[config.mk]
export PLATFORM = ihp-sg13g2
export DESIGN_NAME = ucsbece154a_mc_controller
export DESIGN_NICKNAME = d
export VERILOG_FILES = /design/src/rtl/ucsbece154a_mc_controller_pkg.sv /design/src/rtl/ucsbece154a_aludec.sv /design/src/rtl/ucsbece154a_mc_controller.sv
export SDC_FILE = /design/constraint.sdc
export NUM_CORES = 1
export LEC_CHECK = 0
export ABC_AREA = 1
export BUFFER_PORTS_ARGS = -buffer_cell sg13g2_buf_2
export CORE_AREA = 18 18 81 84
export DETAILED_ROUTE_END_ITERATION = 8
export DIE_AREA = 0 0 99 102
export PLACE_DENSITY_LB_ADDON = 0.25
export SYNTH_ARGS = -nofsm -noshare
export SYNTH_HDL_FRONTEND = slang
export SYNTH_SLANG_ARGS = --single-unit
[constraint.sdc]
create_clock -name clk -period 1.24 [get_ports clk]
set_input_delay 0.248 -clock clk [delete_from_list [all_inputs] [get_ports clk]]
set_output_delay 0.248 -clock clk [all_outputs]
set_load 0.02 [all_outputs]
[src/rtl/ucsbece154a_mc_controller_pkg.sv]
// Shared encodings for the multicycle RV32I controller: state codes, opcodes,
// ALUOp classes and the mux/ALU select encodings seen by the datapath.
package ucsbece154a_mc_controller_pkg;

  typedef logic [3:0] state_t;

  localparam state_t ST_FETCH    = 4'd0;
  localparam state_t ST_DECODE   = 4'd1;
  localparam state_t ST_MEMADR   = 4'd2;
  localparam state_t ST_MEMREAD  = 4'd3;
  localparam state_t ST_MEMWB    = 4'd4;
  localparam state_t ST_MEMWRITE = 4'd5;
  localparam state_t ST_EXECR    = 4'd6;
  localparam state_t ST_EXECI    = 4'd7;
  localparam state_t ST_ALUWB    = 4'd8;
  localparam state_t ST_JAL      = 4'd9;
  localparam state_t ST_BEQ      = 4'd10;
  localparam state_t ST_LUI      = 4'd11;

  localparam logic [6:0] OP_LW    = 7'b0000011;
  localparam logic [6:0] OP_SW    = 7'b0100011;
  localparam logic [6:0] OP_RTYPE = 7'b0110011;
  localparam logic [6:0] OP_ITYPE = 7'b0010011;
  localparam logic [6:0] OP_BEQ   = 7'b1100011;
  localparam logic [6:0] OP_JAL   = 7'b1101111;
  localparam logic [6:0] OP_LUI   = 7'b0110111;

  localparam logic [2:0] F3_ADDSUB = 3'b000;
  localparam logic [2:0] F3_SLT    = 3'b010;
  localparam logic [2:0] F3_OR     = 3'b110;
  localparam logic [2:0] F3_AND    = 3'b111;

  // ALUOp classes: address/increment arithmetic, branch compare, funct3-driven
  localparam logic [1:0] ALUOP_MEM   = 2'b00;
  localparam logic [1:0] ALUOP_BEQ   = 2'b01;
  localparam logic [1:0] ALUOP_OTHER = 2'b10;

  localparam logic [2:0] ALUCTRL_ADD = 3'b000;
  localparam logic [2:0] ALUCTRL_SUB = 3'b001;
  localparam logic [2:0] ALUCTRL_AND = 3'b010;
  localparam logic [2:0] ALUCTRL_OR  = 3'b011;
  localparam logic [2:0] ALUCTRL_SLT = 3'b101;

  localparam logic [2:0] IMM_I = 3'b000;
  localparam logic [2:0] IMM_S = 3'b001;
  localparam logic [2:0] IMM_B = 3'b010;
  localparam logic [2:0] IMM_J = 3'b011;
  localparam logic [2:0] IMM_U = 3'b100;

  localparam logic [1:0] RES_ALUOUT    = 2'b00;
  localparam logic [1:0] RES_DATA      = 2'b01;
  localparam logic [1:0] RES_ALURESULT = 2'b10;
  localparam logic [1:0] RES_IMMEXT    = 2'b11;

  localparam logic [1:0] SRCA_PC    = 2'b00;
  localparam logic [1:0] SRCA_OLDPC = 2'b01;
  localparam logic [1:0] SRCA_A     = 2'b10;

  localparam logic [1:0] SRCB_B    = 2'b00;
  localparam logic [1:0] SRCB_IMM  = 2'b01;
  localparam logic [1:0] SRCB_FOUR = 2'b10;

  // Immediate format is a pure function of the opcode, independent of state
  function automatic logic [2:0] imm_src(input logic [6:0] op);
    case (op)
      OP_LW, OP_ITYPE: imm_src = IMM_I;
      OP_SW:           imm_src = IMM_S;
      OP_BEQ:          imm_src = IMM_B;
      OP_JAL:          imm_src = IMM_J;
      OP_LUI:          imm_src = IMM_U;
      default:         imm_src = 3'b000;
    endcase
  endfunction

endpackage

[src/rtl/ucsbece154a_aludec.sv]
// ALU decoder: maps ALUOp class plus funct3/funct7 to the ALU operation.
// Kept standalone so the single-cycle controller can share it.
module ucsbece154a_aludec
  import ucsbece154a_mc_controller_pkg::*;
(
  input  logic [1:0] ALUOp_i,
  input  logic [2:0] funct3_i,
  input  logic       funct7b5_i,
  input  logic       op5_i,
  output logic [2:0] ALUControl_o
);

  // Decode ALU operation; unknown funct3 falls back to add so nothing goes X
  always_comb begin
    ALUControl_o = ALUCTRL_ADD;
    case (ALUOp_i)
      ALUOP_BEQ: ALUControl_o = ALUCTRL_SUB;
      ALUOP_OTHER: begin
        case (funct3_i)
          // op5 separates R-type sub from addi, whose bit 30 is immediate data
          F3_ADDSUB: ALUControl_o = (funct7b5_i & op5_i) ? ALUCTRL_SUB : ALUCTRL_ADD;
          F3_SLT:    ALUControl_o = ALUCTRL_SLT;
          F3_OR:     ALUControl_o = ALUCTRL_OR;
          F3_AND:    ALUControl_o = ALUCTRL_AND;
          default:   ALUControl_o = ALUCTRL_ADD;
        endcase
      end
      default: ALUControl_o = ALUCTRL_ADD;
    endcase
  end

endmodule

[src/rtl/ucsbece154a_mc_controller.sv]
// Multicycle RV32I controller: Moore FSM driving the shared-memory datapath
// through fetch/decode/execute/memory/writeback, stalling on MemReady_i.
module ucsbece154a_mc_controller
  import ucsbece154a_mc_controller_pkg::*;
(
  input  logic       clk,
  input  logic       rstn,
  input  logic [6:0] op_i,
  input  logic [2:0] funct3_i,
  input  logic       funct7b5_i,
  input  logic       Zero_i,
  input  logic       MemReady_i,
  output logic       PCWrite_o,
  output logic       AdrSrc_o,
  output logic       MemWrite_o,
  output logic       IRWrite_o,
  output logic [1:0] ResultSrc_o,
  output logic [1:0] ALUSrcA_o,
  output logic [1:0] ALUSrcB_o,
  output logic [2:0] ALUControl_o,
  output logic [2:0] ImmSrc_o,
  output logic       RegWrite_o,
  output logic [3:0] state_o
);

  state_t     state_reg;
  state_t     state_next;
  logic       pc_update;
  logic       branch;
  logic       ir_write;
  logic       mem_write;
  logic       reg_write;
  logic [1:0] alu_op;

  // State register; reset drops straight back to FETCH, abandoning any instruction
  always_ff @(posedge clk or negedge rstn) begin
    if (!rstn) state_reg <= ST_FETCH;
    else       state_reg <= state_next;
  end

  // Next-state sequencing, holding memory states until the access completes
  always_comb begin
    state_next = state_reg;
    case (state_reg)
      ST_FETCH:    if (MemReady_i) state_next = ST_DECODE;
      ST_DECODE: begin
        case (op_i)
          OP_LW, OP_SW: state_next = ST_MEMADR;
          OP_RTYPE:     state_next = ST_EXECR;
          OP_ITYPE:     state_next = ST_EXECI;
          OP_JAL:       state_next = ST_JAL;
          OP_BEQ:       state_next = ST_BEQ;
          OP_LUI:       state_next = ST_LUI;
          default:      state_next = ST_FETCH;
        endcase
      end
      ST_MEMADR:   state_next = (op_i == OP_SW) ? ST_MEMWRITE : ST_MEMREAD;
      ST_MEMREAD:  if (MemReady_i) state_next = ST_MEMWB;
      ST_MEMWRITE: if (MemReady_i) state_next = ST_FETCH;
      ST_EXECR,
      ST_EXECI,
      ST_JAL:      state_next = ST_ALUWB;
      default:     state_next = ST_FETCH;
    endcase
  end

  // Per-state control word; anything not set for a state stays 0
  always_comb begin
    pc_update   = 1'b0;
    branch      = 1'b0;
    ir_write    = 1'b0;
    mem_write   = 1'b0;
    reg_write   = 1'b0;
    AdrSrc_o    = 1'b0;
    ResultSrc_o = RES_ALUOUT;
    ALUSrcA_o   = SRCA_PC;
    ALUSrcB_o   = SRCB_B;
    alu_op      = ALUOP_MEM;
    case (state_reg)
      ST_FETCH: begin
        ir_write    = 1'b1;
        ALUSrcB_o   = SRCB_FOUR;
        ResultSrc_o = RES_ALURESULT;
        pc_update   = MemReady_i;
      end
      ST_DECODE: begin
        ALUSrcA_o = SRCA_OLDPC;
        ALUSrcB_o = SRCB_IMM;
      end
      ST_MEMADR: begin
        ALUSrcA_o = SRCA_A;
        ALUSrcB_o = SRCB_IMM;
      end
      ST_MEMREAD:  AdrSrc_o = 1'b1;
      ST_MEMWB: begin
        ResultSrc_o = RES_DATA;
        reg_write   = 1'b1;
      end
      ST_MEMWRITE: begin
        AdrSrc_o  = 1'b1;
        mem_write = 1'b1;
      end
      ST_EXECR: begin
        ALUSrcA_o = SRCA_A;
        alu_op    = ALUOP_OTHER;
      end
      ST_EXECI: begin
        ALUSrcA_o = SRCA_A;
        ALUSrcB_o = SRCB_IMM;
        alu_op    = ALUOP_OTHER;
      end
      ST_ALUWB:    reg_write = 1'b1;
      ST_JAL: begin
        ALUSrcA_o = SRCA_OLDPC;
        ALUSrcB_o = SRCB_FOUR;
        pc_update = 1'b1;
      end
      ST_BEQ: begin
        ALUSrcA_o = SRCA_A;
        alu_op    = ALUOP_BEQ;
        branch    = 1'b1;
      end
      ST_LUI: begin
        ResultSrc_o = RES_IMMEXT;
        reg_write   = 1'b1;
      end
      default: ;
    endcase
  end

  ucsbece154a_aludec u_aludec (
    .ALUOp_i      (alu_op),
    .funct3_i     (funct3_i),
    .funct7b5_i   (funct7b5_i),
    .op5_i        (op_i[5]),
    .ALUControl_o (ALUControl_o)
  );

  // Write enables are masked by rstn so none can pulse while reset is held
  assign PCWrite_o  = rstn & (pc_update | (branch & Zero_i));
  assign IRWrite_o  = rstn & ir_write;
  assign MemWrite_o = rstn & mem_write;
  assign RegWrite_o = rstn & reg_write;
  assign ImmSrc_o   = imm_src(op_i);
  assign state_o    = state_reg;

endmodule
==> summary.md, run 1 <==
| Metric | Value |
|---|---|
| Final WL | `3040 um` |
| Reg power frac | `26.3%` |
| Top cells by area, synth | `nand2_1 (21%), dfrbpq_1 (19%), nor2_1 (13%), inv_1 (11%), nand3_1 (8.9%)` |
| Root Driver | `buf_2` |
| Kind of cell adding the most delay to the critical path | `simple AND/OR/NAND/NOR gates` |
| Fillers | `295` |
| Largest area contributor in the netlist | `nand2_1` |
| Metal4 wire length | `29 um` |
| RD Place Congestion | `0.495` |
| DRT iter0 DRCs | `73` |
| Max stage delay on crit path | `0.21 ns` |
| Initial antenna violation count | `0` |
| # rows | `17` |
| Comb power frac | `66.4%` |
| Cells after synthesis | `110` |
| 1st-pass router iterations | `4` |
| Actual slew at the worst max-slew pin | `0.144 ns` |
| Hold WC Path Type | `input port to asynchronous set/reset pin` |
| Post-layout util | `36.6%` |
| Ports | `36` |
| Setup violations, final | `0` |
| Worst path depth | `7` |
| Setup crit end kind | `primary output` |
| Cell Area, Placed | `1350 um^2` |
| CP Max Fanout | `5` |
| GR Util All Layers | `4.30%` |
| YS warnings | `1` |
| Psw | `0.000535 W` |
| Critical-path top delay cell | `dfrbpq_2` |
| Netlist cell types | `16` |
| Post-placement cell count | `146` |
| Die W | `99 um` |
| Ant diodes | `0` |
| Pwr Density | `751 nW/um^2` |
| Total gr overflow | `0` |
| Initial core utilization | `25.5%` |
| Max clock buf depth | `2` |
| Core box area | `4010 um^2` |
| Final #Nets | `175` |
| CP Data Arrival Time | `0.93 ns` |
| Avg Vias per Cell | `4.91` |
| Share of cells above drive strength 1 | `38.6%` |
| First-pass GRT wire length | `4760 um` |
| Worst EP required | `0.99 ns` |
| TritonCTS Buffers | `3` |
| Share of the synthesized area in the top cell type | `21.3%` |
| Pleak | `162 nW` |
| R2R Path End | `state_o[2]$_DFFE_PN0P_` |
| Routed wl Metal3 | `1310 um` |
| Worst r2r src | `state_o[1]$_DFFE_PN0P_` |
| Hold Vio Cnt, Final | `0` |
| Residual DRC | `0` |
| Vias | `775` |
| Max-fanout violation count | `0` |
| Well tap count | `0` |
| Layout Skew | `0.00287 ns` |
| CP cell instances | `inv_2, nor2_2, inv_2, nor2_2, nand3b_1, nor2_1, buf_2` |
| P_int | `0.000568 W` |
| Maximum vdd drop | `9.60 mV` |
| Syn nets | `125` |
| Highest routed layer | `Metal4` |
| Final cell count without fillers | `158` |
| Setup crit start | `state_o[2]$_DFFE_PN0P_` |
| Worst-Skew Late Latency | `0.14 ns` |
| Worst reg2reg path depth | `8` |
| Setup TNS | `0 ns` |
| Minimum clock period | `1.18 ns` |
| Switching share of total power | `48.5%` |
| Layout area overhead | `43.4%` |
| Seq/Total Area, Yosys | `19.1%` |
| Clock share of power | `7.3%` |
| Mapped cell area | `1020 um^2` |
| Worst path bufs/invs | `3` |
| TritonCTS clock tree | `built` |
| Mean Syn Cell Area | `9.30 um^2` |
| Critical path class | `flop to primary output` |
| Post-route cell area | `1470 um^2` |
| Area of the die | `10100 um^2` |
| Total power | `0.00110 W` |
| # port buffers | `35` |
| Status | `finished, final reports clean` |
| Max Freq | `0.850 GHz` |
| Worst slew margin | `94.2%` |
| R2R setup slack | `0.35 ns` |
| Avg WL per Cell | `19.2 um` |
| Clock sink count | `4` |
| Final Max Slew Viols | `0` |
| Most frequent cells in the layout | `buf_2 (39), nand2_1 (30), inv_1 (17)` |
| Most common cell after layout, fill and taps aside | `buf_2` |
| Multi-input logic area | `717 um^2` |
| Remaining antenna violation count | `0` |
| Largest net degree at the start of global routing | `8` |
| DP HPWL | `2550 um` |
| Vias in the first global route | `793` |
| # hold bufs at CTS | `0` |
| H-tree lvl count | `1` |
| CP startpoint kind | `flop` |
| CP endpoint | `ALUControl_o[2]` |
| Metal2 WL | `1700 um` |
| Max-Cap Viols | `0` |
| #FFs+latches synth | `4` |
| Reg clk slew, reported paths | `0.03 ns` |
| FF+latch area | `203 um^2` |
| Die Height | `102 um` |
| Max reg flops | `4` |
| Final Cycle Share | `94.9%` |
[metal layers]
metal / up-vias / GRT usage, %
Metal1: 436 / -
Metal2: 331 / 11.2
Metal3: 8 / 6.43
Metal4: 0 / 0.0470
Metal5: - / 0
[power by group through the flow]
stage	combinational [W]	clock, W	sequential (W)
after floorplan	0.000405	0	0.000305
after global placement	0.000679	0	0.000289
after detailed placement	0.000677	0	0.000291
after CTS	0.000681	0.0000820	0.000292
after global routing	0.000823	0.0000906	0.000293
final	0.000732	0.0000809	0.000290
[Yosys cell counts, drive strengths merged]
cell type,number
o21ai,4
nand3b,2
nand2,34
nand3,10
nor2b,2
nor3,2
nand4,1
and3,1
nor2,24
dfrbpq,4
inv,22
a21oi,4
[how the worst min path moves through the flow]
stage,startpoint,to,slack [ns]
after floorplan,rstn,state_o[0]$_DFFE_PN0P_,0.35
after CTS,rstn,state_o[1]$_DFFE_PN0P_,0.32
after global routing,rstn,state_o[1]$_DFFE_PN0P_,0.32
final,rstn,state_o[1]$_DFFE_PN0P_,0.32
after detailed placement,state_o[0]$_DFFE_PN0P_,state_o[0]$_DFFE_PN0P_,0.33
after global placement,state_o[0]$_DFFE_PN0P_,state_o[0]$_DFFE_PN0P_,0.33
[cell type report]
class | instances | area share (%)
Inverter | 22 | 8.78
Clock buffer | 3 | 1.85
Multi-Input combinational cell | 84 | 48.8
Sequential cell | 4 | 13.8
Timing Repair Buffer | 45 | 26.7
[repair_timing]
| item | 4_1_cts | 5_1_grt |
|---|---|---|
| gates resized for setup | 2 | 9 |
| pin swaps | 0 | 3 |
| endpoints found under the setup margin | 3 | 4 |
| setup buffers | 0 | 9 |
[metrics by stage]
step | worst slack [ns] | hold slack, ns
after global routing | -0.00962 | 0.321
final | 0.0635 | 0.319
after detailed placement | 0.0998 | 0.331
after CTS | -0.000976 | 0.323
after global placement | 0.116 | 0.333
after floorplan | 0.0592 | 0.345
[cells by family (layout without fill, tap and decap cells)]
kind of cell	after synthesis	in the layout	synth area share, %
and+or+nand+nor	76	76	61.9
buffers and inverters	22	70	11.9
AOI/OAI and AO/OA	8	8	7.09
DFF	4	4	19.1
Power figures use the tool's default switching activity.
==> run 2, diff against run 1 <==
--- a/config.mk
+++ b/config.mk
@@ -11,6 +11,7 @@
 export DETAILED_ROUTE_END_ITERATION = 8
 export DIE_AREA = 0 0 99 102
 export PLACE_DENSITY_LB_ADDON = 0.25
+export RECOVER_POWER = 25
 export SYNTH_ARGS = -nofsm -noshare
 export SYNTH_HDL_FRONTEND = slang
 export SYNTH_SLANG_ARGS = --single-unit
==> run 2 against run 1 <==
Clock power about the same; clock-buffer cell count unchanged; largest power group unchanged; power decreased by 0.36%; cell area fell by 0.37%; first-iteration DRC count down 8.2%; global-route usage unchanged; via count did not move; critical endpoint unchanged; fmax is 0.14% lower; sequential cell count unchanged; register-to-register slack is essentially flat; sequential power hardly changed; sequential share of layout area increased by 0.051 points.
==> summary.md, run 2 (synthesis results as in run 1) <==
| Metric | Value |
|---|---|
| Clock sink count | `4 (unchanged)` |
| Initial core utilization | `25.5% (unchanged)` |
| # port buffers | `35 (unchanged)` |
| Minimum clock period | `1.18 ns (about the same)` |
| Final Cycle Share | `95.0% (was 94.9%)` |
| Critical path class | `flop to primary output (unchanged)` |
| Worst-Skew Late Latency | `0.14 ns (about the same)` |
| Core box area | `4010 um^2 (unchanged)` |
| Final #Nets | `175 (unchanged)` |
| Avg Vias per Cell | `4.91 (unchanged)` |
| Most common cell after layout, fill and taps aside | `buf_2 (unchanged)` |
| Layout area overhead | `42.9% (was 43.4%)` |
| Well tap count | `0 (unchanged)` |
| RD Place Congestion | `0.495 (unchanged)` |
| Reg clk slew, reported paths | `0.03 ns (about the same)` |
| Ports | `36 (unchanged)` |
| 1st-pass router iterations | `4 (unchanged)` |
| Setup crit start | `state_o[2]$_DFFE_PN0P_ (unchanged)` |
| Total gr overflow | `0 (unchanged)` |
| Setup violations, final | `0 (unchanged)` |
| DRT iter0 DRCs | `67 (was 73)` |
| Vias | `775 (unchanged)` |
| Worst r2r src | `state_o[1]$_DFFE_PN0P_ (unchanged)` |
| Hold WC Path Type | `flop to flop (was input port to asynchronous set/reset pin)` |
| Largest net degree at the start of global routing | `8 (unchanged)` |
| Pwr Density | `751 nW/um^2 (about the same)` |
| Die W | `99 um (unchanged)` |
| Max Freq | `0.849 GHz (was 0.850 GHz)` |
| Hold Vio Cnt, Final | `0 (unchanged)` |
| Status | `finished, final reports clean (unchanged)` |
| Max reg flops | `4 (unchanged)` |
| Pleak | `162 nW (about the same)` |
| CP Max Fanout | `5 (unchanged)` |
| Actual slew at the worst max-slew pin | `0.144 ns (about the same)` |
| Worst EP required | `0.99 ns (about the same)` |
| Post-layout util | `36.5% (was 36.6%)` |
| # rows | `17 (unchanged)` |
| # hold bufs at CTS | `0 (unchanged)` |
| Ant diodes | `0 (unchanged)` |
| CP startpoint kind | `flop (unchanged)` |
| Max-fanout violation count | `0 (unchanged)` |
| CP endpoint | `ALUControl_o[2] (unchanged)` |
| Final WL | `3040 um (about the same)` |
| Die Height | `102 um (unchanged)` |
| Max-Cap Viols | `0 (unchanged)` |
| R2R Path End | `state_o[2]$_DFFE_PN0P_ (unchanged)` |
| GR Util All Layers | `4.30% (unchanged)` |
| Root Driver | `buf_2 (unchanged)` |
| TritonCTS clock tree | `built (unchanged)` |
| R2R setup slack | `0.35 ns (about the same)` |
| Remaining antenna violation count | `0 (unchanged)` |
| Worst reg2reg path depth | `8 (unchanged)` |
| First-pass GRT wire length | `4760 um (unchanged)` |
| Final Max Slew Viols | `0 (unchanged)` |
| Post-route cell area | `1460 um^2 (was 1470 um^2)` |
| DP HPWL | `2550 um (unchanged)` |
| Area of the die | `10100 um^2 (unchanged)` |
| Residual DRC | `0 (unchanged)` |
| Maximum vdd drop | `9.62 mV (was 9.60 mV)` |
| Most frequent cells in the layout | `buf_2 (36), nand2_1 (30), inv_1 (17) (was buf_2 (39), nand2_1 (30), inv_1 (17))` |
| H-tree lvl count | `1 (unchanged)` |
| TritonCTS Buffers | `3 (unchanged)` |
| CP Data Arrival Time | `0.93 ns (about the same)` |
| Layout Skew | `0.00267 ns (was 0.00287 ns)` |
| Vias in the first global route | `793 (unchanged)` |
| Setup crit end kind | `primary output (unchanged)` |
| Initial antenna violation count | `0 (unchanged)` |
| Max clock buf depth | `2 (unchanged)` |
| Cell Area, Placed | `1350 um^2 (unchanged)` |
| Min Hold Slack | `0.329 ns (was 0.319 ns)` |
| Share of cells above drive strength 1 | `36.7% (was 38.6%)` |
| Worst slew margin | `94.2% (about the same)` |
| Avg WL per Cell | `19.2 um (about the same)` |
-- run 2: layout make-up --
cell class | instances | area (um^2)
clock buffers | 3 | 27.2
fillers | 295 | 2550
inverters | 22 | 129
multi-input cells | 84 | 717
flip-flops and latches | 4 | 203
repair buffers | 45 | 386
-- run 2: power breakdown --
part | switching, W | total [W] | internal [W]
sequential | 0.0000399 | 0.000289 | 0.000249
clock | 0.0000337 | 0.0000810 | 0.0000472
combinational | 0.000461 | 0.000728 | 0.000267
-- run 2: worst min-delay path by stage --
stage,slack (ns),start,end,cells after the start
after global routing,0.35,state_o[0]$_DFFE_PN0P_,state_o[0]$_DFFE_PN0P_,2
after floorplan,0.35,rstn,state_o[0]$_DFFE_PN0P_,0
final,0.33,state_o[0]$_DFFE_PN0P_,state_o[0]$_DFFE_PN0P_,2
after CTS,0.32,rstn,state_o[1]$_DFFE_PN0P_,1
after global placement,0.33,state_o[0]$_DFFE_PN0P_,state_o[0]$_DFFE_PN0P_,2
after detailed placement,0.33,state_o[0]$_DFFE_PN0P_,state_o[0]$_DFFE_PN0P_,2
-- run 2: per-layer routing --
layer | track usage [%] | wire, um | vias to the layer above
Metal5 | 0 | 0 | -
Metal4 | 0.0470 | 28 | 0
Metal3 | 6.43 | 1310 | 6
Metal2 | 11.2 | 1700 | 333
Metal1 | - | - | 436
-- run 2: timing repair --
item	4_1_cts	5_1_grt
setup buffers	0	9
pin swaps	0	3
cloned	0	0
setup endpoints to repair	3	4
resized for setup	2	9
-- run 2: critical path, stage by stage, from the launching register on --
cell	delay, ns
dfrbpq_2	0.21
inv_2	0.04
nor2_2	0.08
inv_2	0.05
nor2_2	0.09
nand3b_1	0.13
nor2_1	0.08
buf_2	0.12
-- run 2: through the flow --
stage	setup TNS (ns)	std cells	worst slack, ns	power [W]
final	0	158	0.0619	0.00110
after global routing	-0.0139	158	-0.00901	0.00120
after CTS	-0.000976	149	-0.000976	0.00106
after detailed placement	0	146	0.0998	0.000968
after global placement	0	146	0.116	0.000969
after floorplan	0	110	0.0592	0.000710
